File: src/rtl/ticket_vend_ctrl.sv
// Platform-ticket vending controller: coin credit against PRICE, ticket handshake, greedy change/refund.
// Optional sales counter output enabled with `define VEND_SALES_CNT_EN.
module ticket_vend_ctrl #(
   parameter int PRICE    = 15,
   parameter int CREDIT_W = 5
`ifdef VEND_SALES_CNT_EN
   ,
   parameter int SALES_W  = 16
`endif
) (
   input  logic                clk,
   input  logic                rst,
   input  logic                coin_valid,
   input  logic [1:0]          coin,
   input  logic                cancel,
   input  logic                ticket_ready,
   input  logic                change_ready,
`ifdef VEND_SALES_CNT_EN
   output logic [SALES_W-1:0]  sales_cnt,
`endif
   output logic [CREDIT_W-1:0] credit,
   output logic                ticket_valid,
   output logic                change_valid,
   output logic [1:0]          change_coin,
   output logic                coin_reject,
   output logic                busy
);

   typedef enum logic [2:0] {
      ST_IDLE    = 3'd0,
      ST_COLLECT = 3'd1,
      ST_VEND    = 3'd2,
      ST_CHANGE  = 3'd3,
      ST_REFUND  = 3'd4
   } state_t;

   localparam logic [CREDIT_W-1:0] PRICE_C = CREDIT_W'(PRICE);
   localparam logic [CREDIT_W-1:0] ZERO_C  = {CREDIT_W{1'b0}};

   function automatic logic [CREDIT_W-1:0] coin_value(input logic [1:0] c);
      logic [CREDIT_W-1:0] v;
      case (c)
         2'b00:   v = CREDIT_W'(1);
         2'b01:   v = CREDIT_W'(5);
         2'b10:   v = CREDIT_W'(10);
         default: v = ZERO_C;
      endcase
      return v;
   endfunction

   function automatic logic [1:0] greedy_coin(input logic [CREDIT_W-1:0] amt);
      logic [1:0] c;
      if (amt >= CREDIT_W'(10)) begin
         c = 2'b10;
      end else if (amt >= CREDIT_W'(5)) begin
         c = 2'b01;
      end else begin
         c = 2'b00;
      end
      return c;
   endfunction

   state_t              state_r, state_s;
   logic [CREDIT_W-1:0] credit_r, credit_s;
   logic                ticket_valid_r, ticket_valid_s;
   logic                change_valid_r, change_valid_s;
   logic [1:0]          change_coin_r, change_coin_s;
   logic                coin_reject_r, coin_reject_s;
   logic                busy_r, busy_s;
   logic [CREDIT_W-1:0] add_s, tick_rem_s, chg_rem_s;

   // State and output registers; every output comes straight from a flop
   always_ff @(posedge clk or posedge rst) begin
      if (rst) begin
         state_r        <= ST_IDLE;
         credit_r       <= ZERO_C;
         ticket_valid_r <= 1'b0;
         change_valid_r <= 1'b0;
         change_coin_r  <= 2'b00;
         coin_reject_r  <= 1'b0;
         busy_r         <= 1'b0;
      end else begin
         state_r        <= state_s;
         credit_r       <= credit_s;
         ticket_valid_r <= ticket_valid_s;
         change_valid_r <= change_valid_s;
         change_coin_r  <= change_coin_s;
         coin_reject_r  <= coin_reject_s;
         busy_r         <= busy_s;
      end
   end

   // Next-state and next-output logic; credit decisions use the post-add/post-subtract value
   always_comb begin
      state_s        = state_r;
      credit_s       = credit_r;
      ticket_valid_s = ticket_valid_r;
      change_valid_s = change_valid_r;
      change_coin_s  = change_coin_r;
      coin_reject_s  = 1'b0;
      busy_s         = busy_r;
      add_s          = credit_r + coin_value(coin);
      tick_rem_s     = credit_r - PRICE_C;
      chg_rem_s      = credit_r - coin_value(change_coin_r);

      case (state_r)
         ST_IDLE, ST_COLLECT: begin
            if (cancel && (state_r == ST_COLLECT) && (credit_r != ZERO_C)) begin
               // cancel beats a simultaneous coin: the coin goes back, credit is refunded
               state_s        = ST_REFUND;
               change_valid_s = 1'b1;
               change_coin_s  = greedy_coin(credit_r);
               busy_s         = 1'b1;
               coin_reject_s  = coin_valid;
            end else if (coin_valid && (coin != 2'b11)) begin
               credit_s = add_s;
               if (add_s >= PRICE_C) begin
                  state_s        = ST_VEND;
                  ticket_valid_s = 1'b1;
                  busy_s         = 1'b1;
               end else begin
                  state_s = ST_COLLECT;
               end
            end else begin
               coin_reject_s = coin_valid;
            end
         end
         ST_VEND: begin
            coin_reject_s = coin_valid;
            if (ticket_ready) begin
               credit_s       = tick_rem_s;
               ticket_valid_s = 1'b0;
               if (tick_rem_s != ZERO_C) begin
                  state_s        = ST_CHANGE;
                  change_valid_s = 1'b1;
                  change_coin_s  = greedy_coin(tick_rem_s);
               end else begin
                  state_s = ST_IDLE;
                  busy_s  = 1'b0;
               end
            end else begin
               state_s = ST_VEND;
            end
         end
         ST_CHANGE, ST_REFUND: begin
            coin_reject_s = coin_valid;
            if (change_ready) begin
               credit_s = chg_rem_s;
               if (chg_rem_s == ZERO_C) begin
                  state_s        = ST_IDLE;
                  change_valid_s = 1'b0;
                  change_coin_s  = 2'b00;
                  busy_s         = 1'b0;
               end else begin
                  change_coin_s = greedy_coin(chg_rem_s);
               end
            end else begin
               state_s = state_r;
            end
         end
         default: begin
            state_s        = ST_IDLE;
            credit_s       = ZERO_C;
            ticket_valid_s = 1'b0;
            change_valid_s = 1'b0;
            change_coin_s  = 2'b00;
            busy_s         = 1'b0;
         end
      endcase
   end

   assign credit       = credit_r;
   assign ticket_valid = ticket_valid_r;
   assign change_valid = change_valid_r;
   assign change_coin  = change_coin_r;
   assign coin_reject  = coin_reject_r;
   assign busy         = busy_r;

`ifdef VEND_SALES_CNT_EN
   logic [SALES_W-1:0] sales_cnt_r;

   // Completed-sale counter, wraps naturally; refunds never touch it
   always_ff @(posedge clk or posedge rst) begin
      if (rst) begin
         sales_cnt_r <= {SALES_W{1'b0}};
      end else if ((state_r == ST_VEND) && ticket_valid_r && ticket_ready) begin
         sales_cnt_r <= sales_cnt_r + {{(SALES_W-1){1'b0}}, 1'b1};
      end else begin
         sales_cnt_r <= sales_cnt_r;
      end
   end

   assign sales_cnt = sales_cnt_r;
`endif

endmodule

File: config.mk
export PLATFORM = ihp-sg13g2
export DESIGN_NAME = ticket_vend_ctrl
export DESIGN_NICKNAME = d
export VERILOG_FILES = /design/src/rtl/ticket_vend_ctrl.sv
export SDC_FILE = /design/constraint.sdc
export NUM_CORES = 1
export LEC_CHECK = 0
export BUFFER_PORTS_ARGS = -buffer_cell sg13g2_buf_2
export CORE_ASPECT_RATIO = 1.1
export CORE_MARGIN = 20
export CORE_UTILIZATION = 30
export DETAILED_ROUTE_END_ITERATION = 12
export PLACE_DENSITY = 0.53
export SYNTH_ARGS = -nofsm -noshare
export SYNTH_HDL_FRONTEND = slang
export SYNTH_SLANG_ARGS = --single-unit
File: constraint.sdc
create_clock -name clk -period 1.8 [get_ports clk]
set_clock_uncertainty 0.1 [all_clocks]
set_input_delay 0.09 -clock clk [delete_from_list [all_inputs] [get_ports clk]]
set_output_delay 0.09 -clock clk [all_outputs]
set_load 0.005 [all_outputs]
==> impl_metrics.csv, run 1 <==
group,metric,value,unit
setup_path,r2r_start,"credit[2]$_DFFE_PP0P_",
clock_tree,cts_made_buffers,3,
finish,drive_above_1_share,9.492,%
global_route,grt-ovfl-total,0,
hold_path,min_path_type,"input port to flip-flop",
timing,drv_fanout,0,
placed_design,postPlaceCellArea,3148,um2
setup_path,path_cells,"buf_1, buf_1, and3_1, nand2_1, o21ai_1, a21oi_1, nand3_1, mux2_1",
finish,area_growth,9.489,%
setup_path,cp_slowest_cell,"dfrbpq_1",
global_route,gr-usage-metal2,12.48,%
setup_path,r2r_slack,160,ps
global_route,top_usage_layer,"Metal2",
clock_tree,clk_latency,180,ps
finish,fillers,650,
floorplanning,ios,19,
yosys,synth_area_leader_cell,"dfrbpq_1",
yosys,synth.area.top_cells,"dfrbpq_1 23%, o21ai_1 9.6%, a21oi_1 8.0%, a22oi_1 7.0%, nand2_1 6.2%",
routing,wl,7192,um
setup_path,path_class,"flip-flop to flip-flop",
global_route,use_metal4,0,%
placed_design,routabilityCongestion,0.4657,
yosys,synth_seq_cells,14,
clock_tree,clkTransAtPathRegs,60,ps
finish,nets,305,
floorplanning,die-area,19350,um2
routing,detail-route-antenna-nets,0,
setup_path,reg2reg_to,"change_valid$_DFFE_PP0P_",
floorplanning,nWellTaps,0,
clock_tree,root_buffer,"buf_4",
placed_design,io_buffers,18,
finish,diodes,0,
setup_path,crit_path_frequent_cell,"buf_1",
global_route,first_global_vias,1913,
routing,wl_metal4,156,um
timing,maxClockFrequency,608.0,MHz
global_route,use_metal3,8.587,%
yosys,yosys.area_share.simple,34.94,%
floorplanning,die_h,143.9,um
global_route,antenna_found_initial,0,
clock_tree,cts_tree,"built",
yosys,syn-num-nets,263,
setup_path,cp_data_required_time,1770,ps
floorplanning,core-area,9246,um2
yosys,syn_inst,255,
yosys,synthFlopType,"dfrbpq_1",
routing,num_vias,1886,
timing,min_period,1645,ps
yosys,synth_compound_area_share,27.34,%
finish,layout_common_cells,"36 x buf_1, 31 x o21ai_1, 26 x a21oi_1",
status,status,"finished clean",
setup_path,critical_path_arrival,1620,ps
placed_design,dp_hpwl,5849,um
yosys,syn_area_per_cell,11.55,um2
timing,tightestPinTransition,298.4,ps
clock_tree,clockBufferDepth,2,
timing,slew_headroom,88.10,%
floorplanning,start_util,31.85,%
yosys,synthMuxAreaShare,2.465,%
clock_tree,clock-sinks,14,
power,p_leak,382.1,nW
yosys,seq_area_frac_synth,23.30,%
floorplanning,die_w,134.5,um
global_route,grt_max_degree,9,
yosys,synth_xor_area_share,1.972,%
timing,setup_violations,0,
setup_path,cp-startpoint,"credit[2]$_DFFE_PP0P_",
finish,fin_area,3224,um2
hold_path,worstHoldEndpoint,"credit[2]$_DFFE_PP0P_",
timing,maxSlewViolCount,0,
setup_path,critPathLaunchType,"flip-flop",
routing,drc,0,
routing,dr.pass1.iters,4,
timing,rsz0062_at_grt,"false",
yosys,syn_area,2945,um2
yosys,synth_comb_area_leader,"simple AND/OR/NAND/NOR gates",
routing,drt-vias-per-instance,6.393,
hold_path,holdPathStages,4,
yosys,synth_warnings,1,
power,ir_worst_vdd,0.004636,V
clock_tree,ctsHtreeMaxLevel,1,
global_route,grt_first_pass_wirelength,11310,um
routing,drtIter0Drc,111,
hold_path,min_from,"coin[0]",
setup_path,crit_path_end_kind,"flip-flop",
timing,setup_tns,0,ps
finish,final_common_cell,"buf_1",
routing,wl_metal3,3337,um
yosys,ys_types,30,
setup_path,crit_fanout,8,
power,cellPowerDensity,846.7,nW/um2
run,max_cap_viol_count,0,
setup_path,reg2reg_depth,8,
timing,hold_viol,0,
routing,drt-wirelength-per-cell,24.38,um
global_route,grt_usage,5.143,%
timing,fin_crit_sh,91.37,%
yosys,synth_top_area_share,23.30,%
floorplanning,num_rows,26,
routing,wl_metal2,3698,um
setup_path,cpPeakStageDelay,260,ps
-- per-stage QoR --
| step | hold slack (ps) | utilization [%] | total power, mW | instances | setup slack [ps] |
|---|---|---|---|---|---|
| detailed placement | 160.0 | 34.05 | 2.562 | 289 | 179.8 |
| global route | 156.2 | 34.87 | 2.960 | 295 | 12.74 |
| global placement | 161.6 | 34.05 | 2.580 | 289 | 179.9 |
| finish | 123.7 | 34.87 | 2.730 | 295 | 155.3 |
| floorplan | 74.61 | - | 2.118 | 255 | 426.0 |
| CTS | 113.7 | 34.69 | 2.703 | 293 | 139.9 |
-- sequential cells by signal, summed over array words and instances, names as in the netlist --
| register | flops |
|---|---|
| change_valid | 1 |
| state_r | 3 |
| change_coin | 2 |
| ticket_valid | 1 |
| credit | 5 |
| coin_reject | 1 |
| busy | 1 |
-- cell type report --
class                      count  area, um2  share of cell area [%]
clock buffer                   3      43.55                   1.351
sequential                    14      685.8                   21.27
inverter                      13      70.76                   2.195
multi-input combinational    208       1965                   60.95
timing repair buffer          57      459.0                   14.24
-- synthesized netlist by cell type, types with 5 or more instances --
library cell	number
nand3_1	13
nor3_1	8
nor2b_1	12
a21oi_1	26
nand2_1	25
buf_1	9
nand2b_1	11
or2_1	5
inv_1	13
dfrbpq_1	14
and2_1	9
nor2_1	21
a22oi_1	19
o21ai_1	31
buf_2	7
-- how the worst max path moves through the flow --
stage	depth (start not counted)	slack [ps]	to
4_1_cts	9	140	busy$_DFFE_PP0P_
3_5_place_dp	9	180	busy$_DFFE_PP0P_
3_3_place_gp	9	180	busy$_DFFE_PP0P_
5_1_grt	8	10	busy$_DFFE_PP0P_
6_report	8	160	change_valid$_DFFE_PP0P_
2_1_floorplan	9	430	busy$_DFFE_PP0P_
-- power by group --
part / switching (mW) / internal (mW) / total, mW
clock network: 0.0720 / 0.0618 / 0.134
logic: 1.08 / 0.753 / 1.84
registers: 0.108 / 0.651 / 0.759
-- cells by family (layout without fill, tap and decap cells) --
| family | after synthesis | after routing |
|---|---|---|
| simple gates | 118 | 118 |
| compound gates | 82 | 82 |
| flops | 14 | 14 |
| xor+xnor | 4 | 4 |
| mux | 4 | 4 |
| buf+inv | 33 | 73 |
-- layer usage --
metal | vias to the layer above | part of all wire, %
Metal5 | - | 0
Metal3 | 34 | 46
Metal2 | 871 | 51
Metal4 | 0 | 2.2
Metal1 | 981 | -
-- critical path: cells and delay by family, from the launching register on --
kind,cells,cell delay [ps]
AND/OR/NAND/NOR,3,360
multiplexers,1,160
flip-flops,1,260
buffers and inverters,2,300
AO/OA/AOI/OAI,2,340
-- repair_timing --
item / 4_1_cts / 5_1_grt
resized for setup: 0 / 0
endpoints found under the setup margin: 0 / 1
endpoints found under the hold margin: 1 / 0
hold buffers: 1 / 0
setup buffers: 0 / 2
Note: power is estimated with default switching activity, not from simulation.
==> inputs of run 2 (changes only) <==
--- a/config.mk
+++ b/config.mk
@@ -10,7 +10,7 @@
 export CORE_MARGIN = 20
 export CORE_UTILIZATION = 30
 export DETAILED_ROUTE_END_ITERATION = 12
-export PLACE_DENSITY = 0.53
+export HOLD_SLACK_MARGIN = 0.15
 export SYNTH_ARGS = -nofsm -noshare
 export SYNTH_HDL_FRONTEND = slang
 export SYNTH_SLANG_ARGS = --single-unit
==> impl_metrics.csv, run 2 (synthesis gave the netlist of run 1 again) <==
group,metric,value,unit
status,status,"finished clean",
clock_tree,ctsHtreeMaxLevel,1,
timing,setup_slack,148.3,ps
timing,drv_fanout,0,
global_route,first_global_vias,1805,
floorplanning,ios,19,
finish,nets,304,
routing,detail-route-antenna-nets,0,
timing,hold_viol,0,
clock_tree,root_buffer,"buf_4",
routing,drt-wirelength-per-cell,23.84,um
routing,drt-vias-per-instance,6.520,
power,p_sw,1.257,mW
power,internal_power,1.452,mW
setup_path,r2r_start,"credit[2]$_DFFE_PP0P_",
global_route,grt_first_pass_wirelength,10980,um
power,power_frac_comb,67.0,%
finish,largest_reg_flops,5,
finish,multiInputGateArea,1965,um2
setup_path,crit_path_end_kind,"flip-flop",
floorplanning,nWellTaps,0,
finish,fillers,634,
power,cellPowerDensity,840.6,nW/um2
timing,slew_headroom,90.04,%
clock_tree,clk_latency,180,ps
floorplanning,die-area,19350,um2
global_route,antenna_found_initial,0,
placed_design,postPlaceCellArea,3132,um2
floorplanning,start_util,31.85,%
finish,layout_common_cells,"36 x buf_1, 31 x o21ai_1, 26 x a21oi_1",
power,sw_frac_of_total,46.40,%
placed_design,dp_hpwl,5715,um
hold_path,worstHoldEndpoint,"state_r[0]$_DFFE_PP0P_",
run,max_cap_viol_count,0,
hold_path,min_from,"ticket_ready",
clock_tree,clkTransAtPathRegs,50,ps
power,p_leak,384.9,nW
setup_path,reg2reg_to,"credit[2]$_DFFE_PP0P_",
timing,fin_crit_sh,91.76,%
timing,min_period,1652,ps
setup_path,cp_data_required_time,1760,ps
setup_path,critical_path_arrival,1610,ps
power,power_frac_seq,28.2,%
finish,drive_above_1_share,8.844,%
finish,final_common_cell,"buf_1",
placed_design,routabilityCongestion,0.4892,
finish,diodes,0,
routing,num_vias,1917,
timing,maxClockFrequency,605.5,MHz
global_route,grt_usage,4.966,%
routing,wl,7008,um
floorplanning,die_w,134.5,um
clock_tree,clock-sinks,14,
global_route,grt_max_degree,9,
finish,area_growth,9.427,%
routing,dr.pass1.iters,4,
power,ir_worst_vdd,0.004975,V
routing,drc,0,
setup_path,reg2reg_depth,8,
clock_tree,cts_made_buffers,3,
timing,rsz0062_at_grt,"false",
setup_path,path_class,"flip-flop to flip-flop",
floorplanning,core-area,9246,um2
timing,maxSlewViolCount,0,
hold_path,min_path_type,"input port to flip-flop",
placed_design,io_buffers,18,
setup_path,critPathLaunchType,"flip-flop",
clock_tree,cts_tree,"built",
placed_design,dp_slack,164.8,ps
hold_path,holdPathStages,4,
clock_tree,clockBufferDepth,2,
timing,setup_tns,0,ps
timing,setup_violations,0,
floorplanning,num_rows,26,
global_route,grt-ovfl-total,0,
setup_path,crit_fanout,7,
routing,drtIter0Drc,128,
clock_tree,cts_resized,0,
finish,fin_area,3222,um2
floorplanning,die_h,143.9,um
timing,tightestPinTransition,249.8,ps
setup_path,r2r_slack,150,ps
power,p_clk_share,4.8,%
finish,seqCellArea,685.8,um2
## run 2: cell count changes in the layout (fill, tap and decap cells not counted)
cell,delta
buf_2,-2
dlygate4sd3_1,+1
## run 2: how the worst max path moves through the flow
stage / start / end / slack [ps]
3_5_place_dp: state_r[1]$_DFFE_PP0P_ / credit[2]$_DFFE_PP0P_ / 160
6_report: credit[2]$_DFFE_PP0P_ / credit[2]$_DFFE_PP0P_ / 150
5_1_grt: credit[2]$_DFFE_PP0P_ / credit[2]$_DFFE_PP0P_ / 9
4_1_cts: state_r[1]$_DFFE_PP0P_ / credit[2]$_DFFE_PP0P_ / 140
2_1_floorplan: credit[1]$_DFFE_PP0P_ / busy$_DFFE_PP0P_ / 430
3_3_place_gp: state_r[1]$_DFFE_PP0P_ / credit[2]$_DFFE_PP0P_ / 140
## run 2: what timing repair did
| item | CTS | global route |
|---|---|---|
| setup buffers | 0 | 2 |
| hold endpoints to repair | 2 | 0 |
| hold buffers | 2 | 0 |
| endpoints found under the setup margin | 0 | 1 |
## run 2: metrics by stage
step                      utilization (%)  total power, mW  hold WS [ps]  cells
after floorplan                         -            2.118         74.61    255
after global placement              33.87            2.543         159.8    287
after detailed placement            33.87            2.551         158.6    287
after CTS                           34.69            2.685         150.2    292
after global routing                34.85            2.927         171.9    294
final                               34.85            2.709         161.6    294
## run 2: cell type report
class                      count  share of cell area (%)
inverter                      13                   2.196
timing repair buffer          56                   14.19
clock buffer                   3                   1.351
multi-input combinational    208                   60.98
sequential                    14                   21.28
## run 2: routing by layer
metal   global-route usage (%)  routed length, um  vias up
Metal2                   12.63               3641      887
Metal3                   7.864               3102       50
Metal1                       -                  -      980
Metal4                       0                265        0
Metal5                       0                  0        -
## run 2: worst max-delay path: stages (launching register included)
cell and delay [ps]:
dfrbpq_1 240, nor3_2 160, a21oi_1 150, a221oi_1 240
nor2b_2 240, buf_1 180, nand2_1 80, a21oi_1 90
nor3_1 60
## run 2: power by group through the flow
stage | clock [mW] | sequential (mW) | combinational [mW]
after floorplan | 0 | 0.735 | 1.38
after global placement | 0 | 0.769 | 1.77
after detailed placement | 0 | 0.769 | 1.78
after CTS | 0.131 | 0.764 | 1.79
after global routing | 0.142 | 0.777 | 2.01
final | 0.130 | 0.763 | 1.82
==> inputs of run 3 (changes only) <==
--- a/config.mk
+++ b/config.mk
@@ -8,7 +8,7 @@
 export BUFFER_PORTS_ARGS = -buffer_cell sg13g2_buf_2
 export CORE_ASPECT_RATIO = 1.1
 export CORE_MARGIN = 20
-export CORE_UTILIZATION = 30
+export CORE_UTILIZATION = 25
 export DETAILED_ROUTE_END_ITERATION = 12
 export HOLD_SLACK_MARGIN = 0.15
 export SYNTH_ARGS = -nofsm -noshare
==> impl_metrics.csv, run 3 (synthesis gave the netlist of run 1 again) <==
group,metric,value,unit
routing,num_vias,1936,
routing,drt-wirelength-per-cell,24.01,um
floorplanning,ios,19,
timing,maxSlewViolCount,0,
setup_path,critPathLaunchType,"flip-flop",
clock_tree,root_buffer,"buf_4",
finish,drive_above_1_share,10.65,%
clock_tree,cts_made_buffers,3,
placed_design,routabilityCongestion,0.4659,
routing,detail-route-antenna-nets,0,
routing,wl,6986,um
timing,setup_slack,181.0,ps
clock_tree,ctsHtreeMaxLevel,1,
setup_path,path_class,"flip-flop to flip-flop",
routing,drc,0,
power,cellPowerDensity,840.0,nW/um2
global_route,grt_max_degree,9,
finish,final_common_cell,"o21ai_1",
setup_path,cpPeakStageDelay,250,ps
finish,diodes,0,
setup_path,crit_path_end_kind,"flip-flop",
timing,fin_crit_sh,89.94,%
placed_design,dp_slack,171.0,ps
timing,rsz0062_at_grt,"false",
clock_tree,cts_tree,"built",
timing,slew_headroom,89.21,%
floorplanning,die_w,143.5,um
finish,largest_reg_flops,5,
power,ir_worst_vdd,0.005163,V
setup_path,cp_slowest_cell,"dfrbpq_1",
timing,drv_fanout,0,
setup_path,r2r_slack,180,ps
status,status,"finished clean",
floorplanning,num_rows,29,
global_route,antenna_found_initial,0,
routing,drt-vias-per-instance,6.653,
floorplanning,nWellTaps,0,
setup_path,critical_path_arrival,1590,ps
timing,maxClockFrequency,617.7,MHz
finish,fillers,816,
setup_path,cp_data_required_time,1770,ps
timing,hold_viol,0,
timing,setup_tns,0,ps
timing,setup_violations,0,
timing,tightestPinTransition,270.5,ps
floorplanning,start_util,26.03,%
hold_path,min_path_type,"input port to asynchronous set/reset pin",
setup_path,reg2reg_depth,8,
global_route,grt_usage,4.218,%
global_route,grt-ovfl-total,0,
finish,area_growth,9.119,%
power,p_leak,510.8,nW
finish,layout_common_cells,"31 x o21ai_1, 29 x buf_1, 25 x nand2_1, 25 x a21oi_1, 22 x buf_2",
setup_path,reg2reg_to,"credit[2]$_DFFE_PP0P_",
setup_path,r2r_start,"credit[2]$_DFFE_PP0P_",
setup_path,crit_fanout,8,
clock_tree,clk_latency,180,ps
clock_tree,clkTransAtPathRegs,50,ps
setup_path,path_cells,"nor3_2, a21oi_2, a221oi_1, nor2b_2, buf_1, nand2_1, a21oi_1, nor3_1",
routing,drtIter0Drc,135,
global_route,grt_first_pass_wirelength,11110,um
run,max_cap_viol_count,0,
clock_tree,clockBufferDepth,2,
floorplanning,core-area,11310,um2
finish,nets,301,
placed_design,io_buffers,18,
placed_design,dp_hpwl,5682,um
floorplanning,die_h,153.8,um
timing,min_period,1619,ps
global_route,first_global_vias,1875,
routing,dr.pass1.iters,4,
clock_tree,clock-sinks,14,
floorplanning,die-area,22070,um2
-- run 3: worst max-delay path by stage --
stage | from | endpoint | slack (ps) | depth (start not counted)
after floorplan | credit[1]$_DFFE_PP0P_ | busy$_DFFE_PP0P_ | 430 | 9
after global placement | credit[2]$_DFFE_PP0P_ | credit[2]$_DFFE_PP0P_ | 210 | 8
after detailed placement | credit[2]$_DFFE_PP0P_ | credit[2]$_DFFE_PP0P_ | 170 | 8
after CTS | credit[2]$_DFFE_PP0P_ | credit[2]$_DFFE_PP0P_ | 150 | 8
after global routing | credit[2]$_DFFE_PP0P_ | credit[2]$_DFFE_PP0P_ | 50 | 8
final | credit[2]$_DFFE_PP0P_ | credit[2]$_DFFE_PP0P_ | 180 | 8
-- run 3: critical path: cells and delay by family, from the launching register on --
family / cells / cell delay, ps
AND/OR/NAND/NOR: 4 / 540
AO/OA/AOI/OAI: 3 / 440
flip-flops: 1 / 250
buffers and inverters: 1 / 180
-- run 3: cell type report --
| class | count | area [um2] | area share, % |
|---|---|---|---|
| Sequential cell | 14 | 685.8 | 21.34 |
| Clock buffer | 3 | 43.55 | 1.355 |
| Multi-Input combinational cell | 208 | 1970 | 61.32 |
| Timing Repair Buffer | 53 | 442.7 | 13.78 |
| Inverter | 13 | 70.76 | 2.202 |
-- run 3: per-layer routing --
layer / share of wire [%] / track usage (%) / wire length (um) / up-vias
Metal1: - / - / - / 972
Metal2: 53 / 10.79 / 3704 / 892
Metal3: 43 / 6.506 / 3000 / 72
Metal4: 4.0 / 0 / 280 / 0
Metal5: 0 / 0 / 0 / -
-- run 3: through the flow --
| step | hold WS, ps | utilization (%) | power (mW) | std cells | instance area [um2] |
|---|---|---|---|---|---|
| floorplan | 74.61 | - | 2.118 | 255 | 2945 |
| global placement | 159.0 | 27.68 | 2.523 | 286 | 3132 |
| detailed placement | 157.3 | 27.68 | 2.536 | 286 | 3132 |
| CTS | 152.8 | 28.36 | 2.677 | 291 | 3208 |
| global route | 159.3 | 28.40 | 2.910 | 291 | 3213 |
| finish | 151.6 | 28.40 | 2.699 | 291 | 3213 |
-- run 3: what timing repair did --
action | in CTS | in global routing
endpoints found under the setup margin | 0 | 1
resized for setup | 0 | 1
hold buffers | 2 | 0
setup buffers | 0 | 0
endpoints found under the hold margin | 2 | 0
-- run 3: where the power goes --
group / total, mW / switching (mW) / internal, mW
combinational: 1.80 / 1.07 / 0.736
sequential: 0.769 / 0.118 / 0.651
clock: 0.129 / 0.0667 / 0.0617
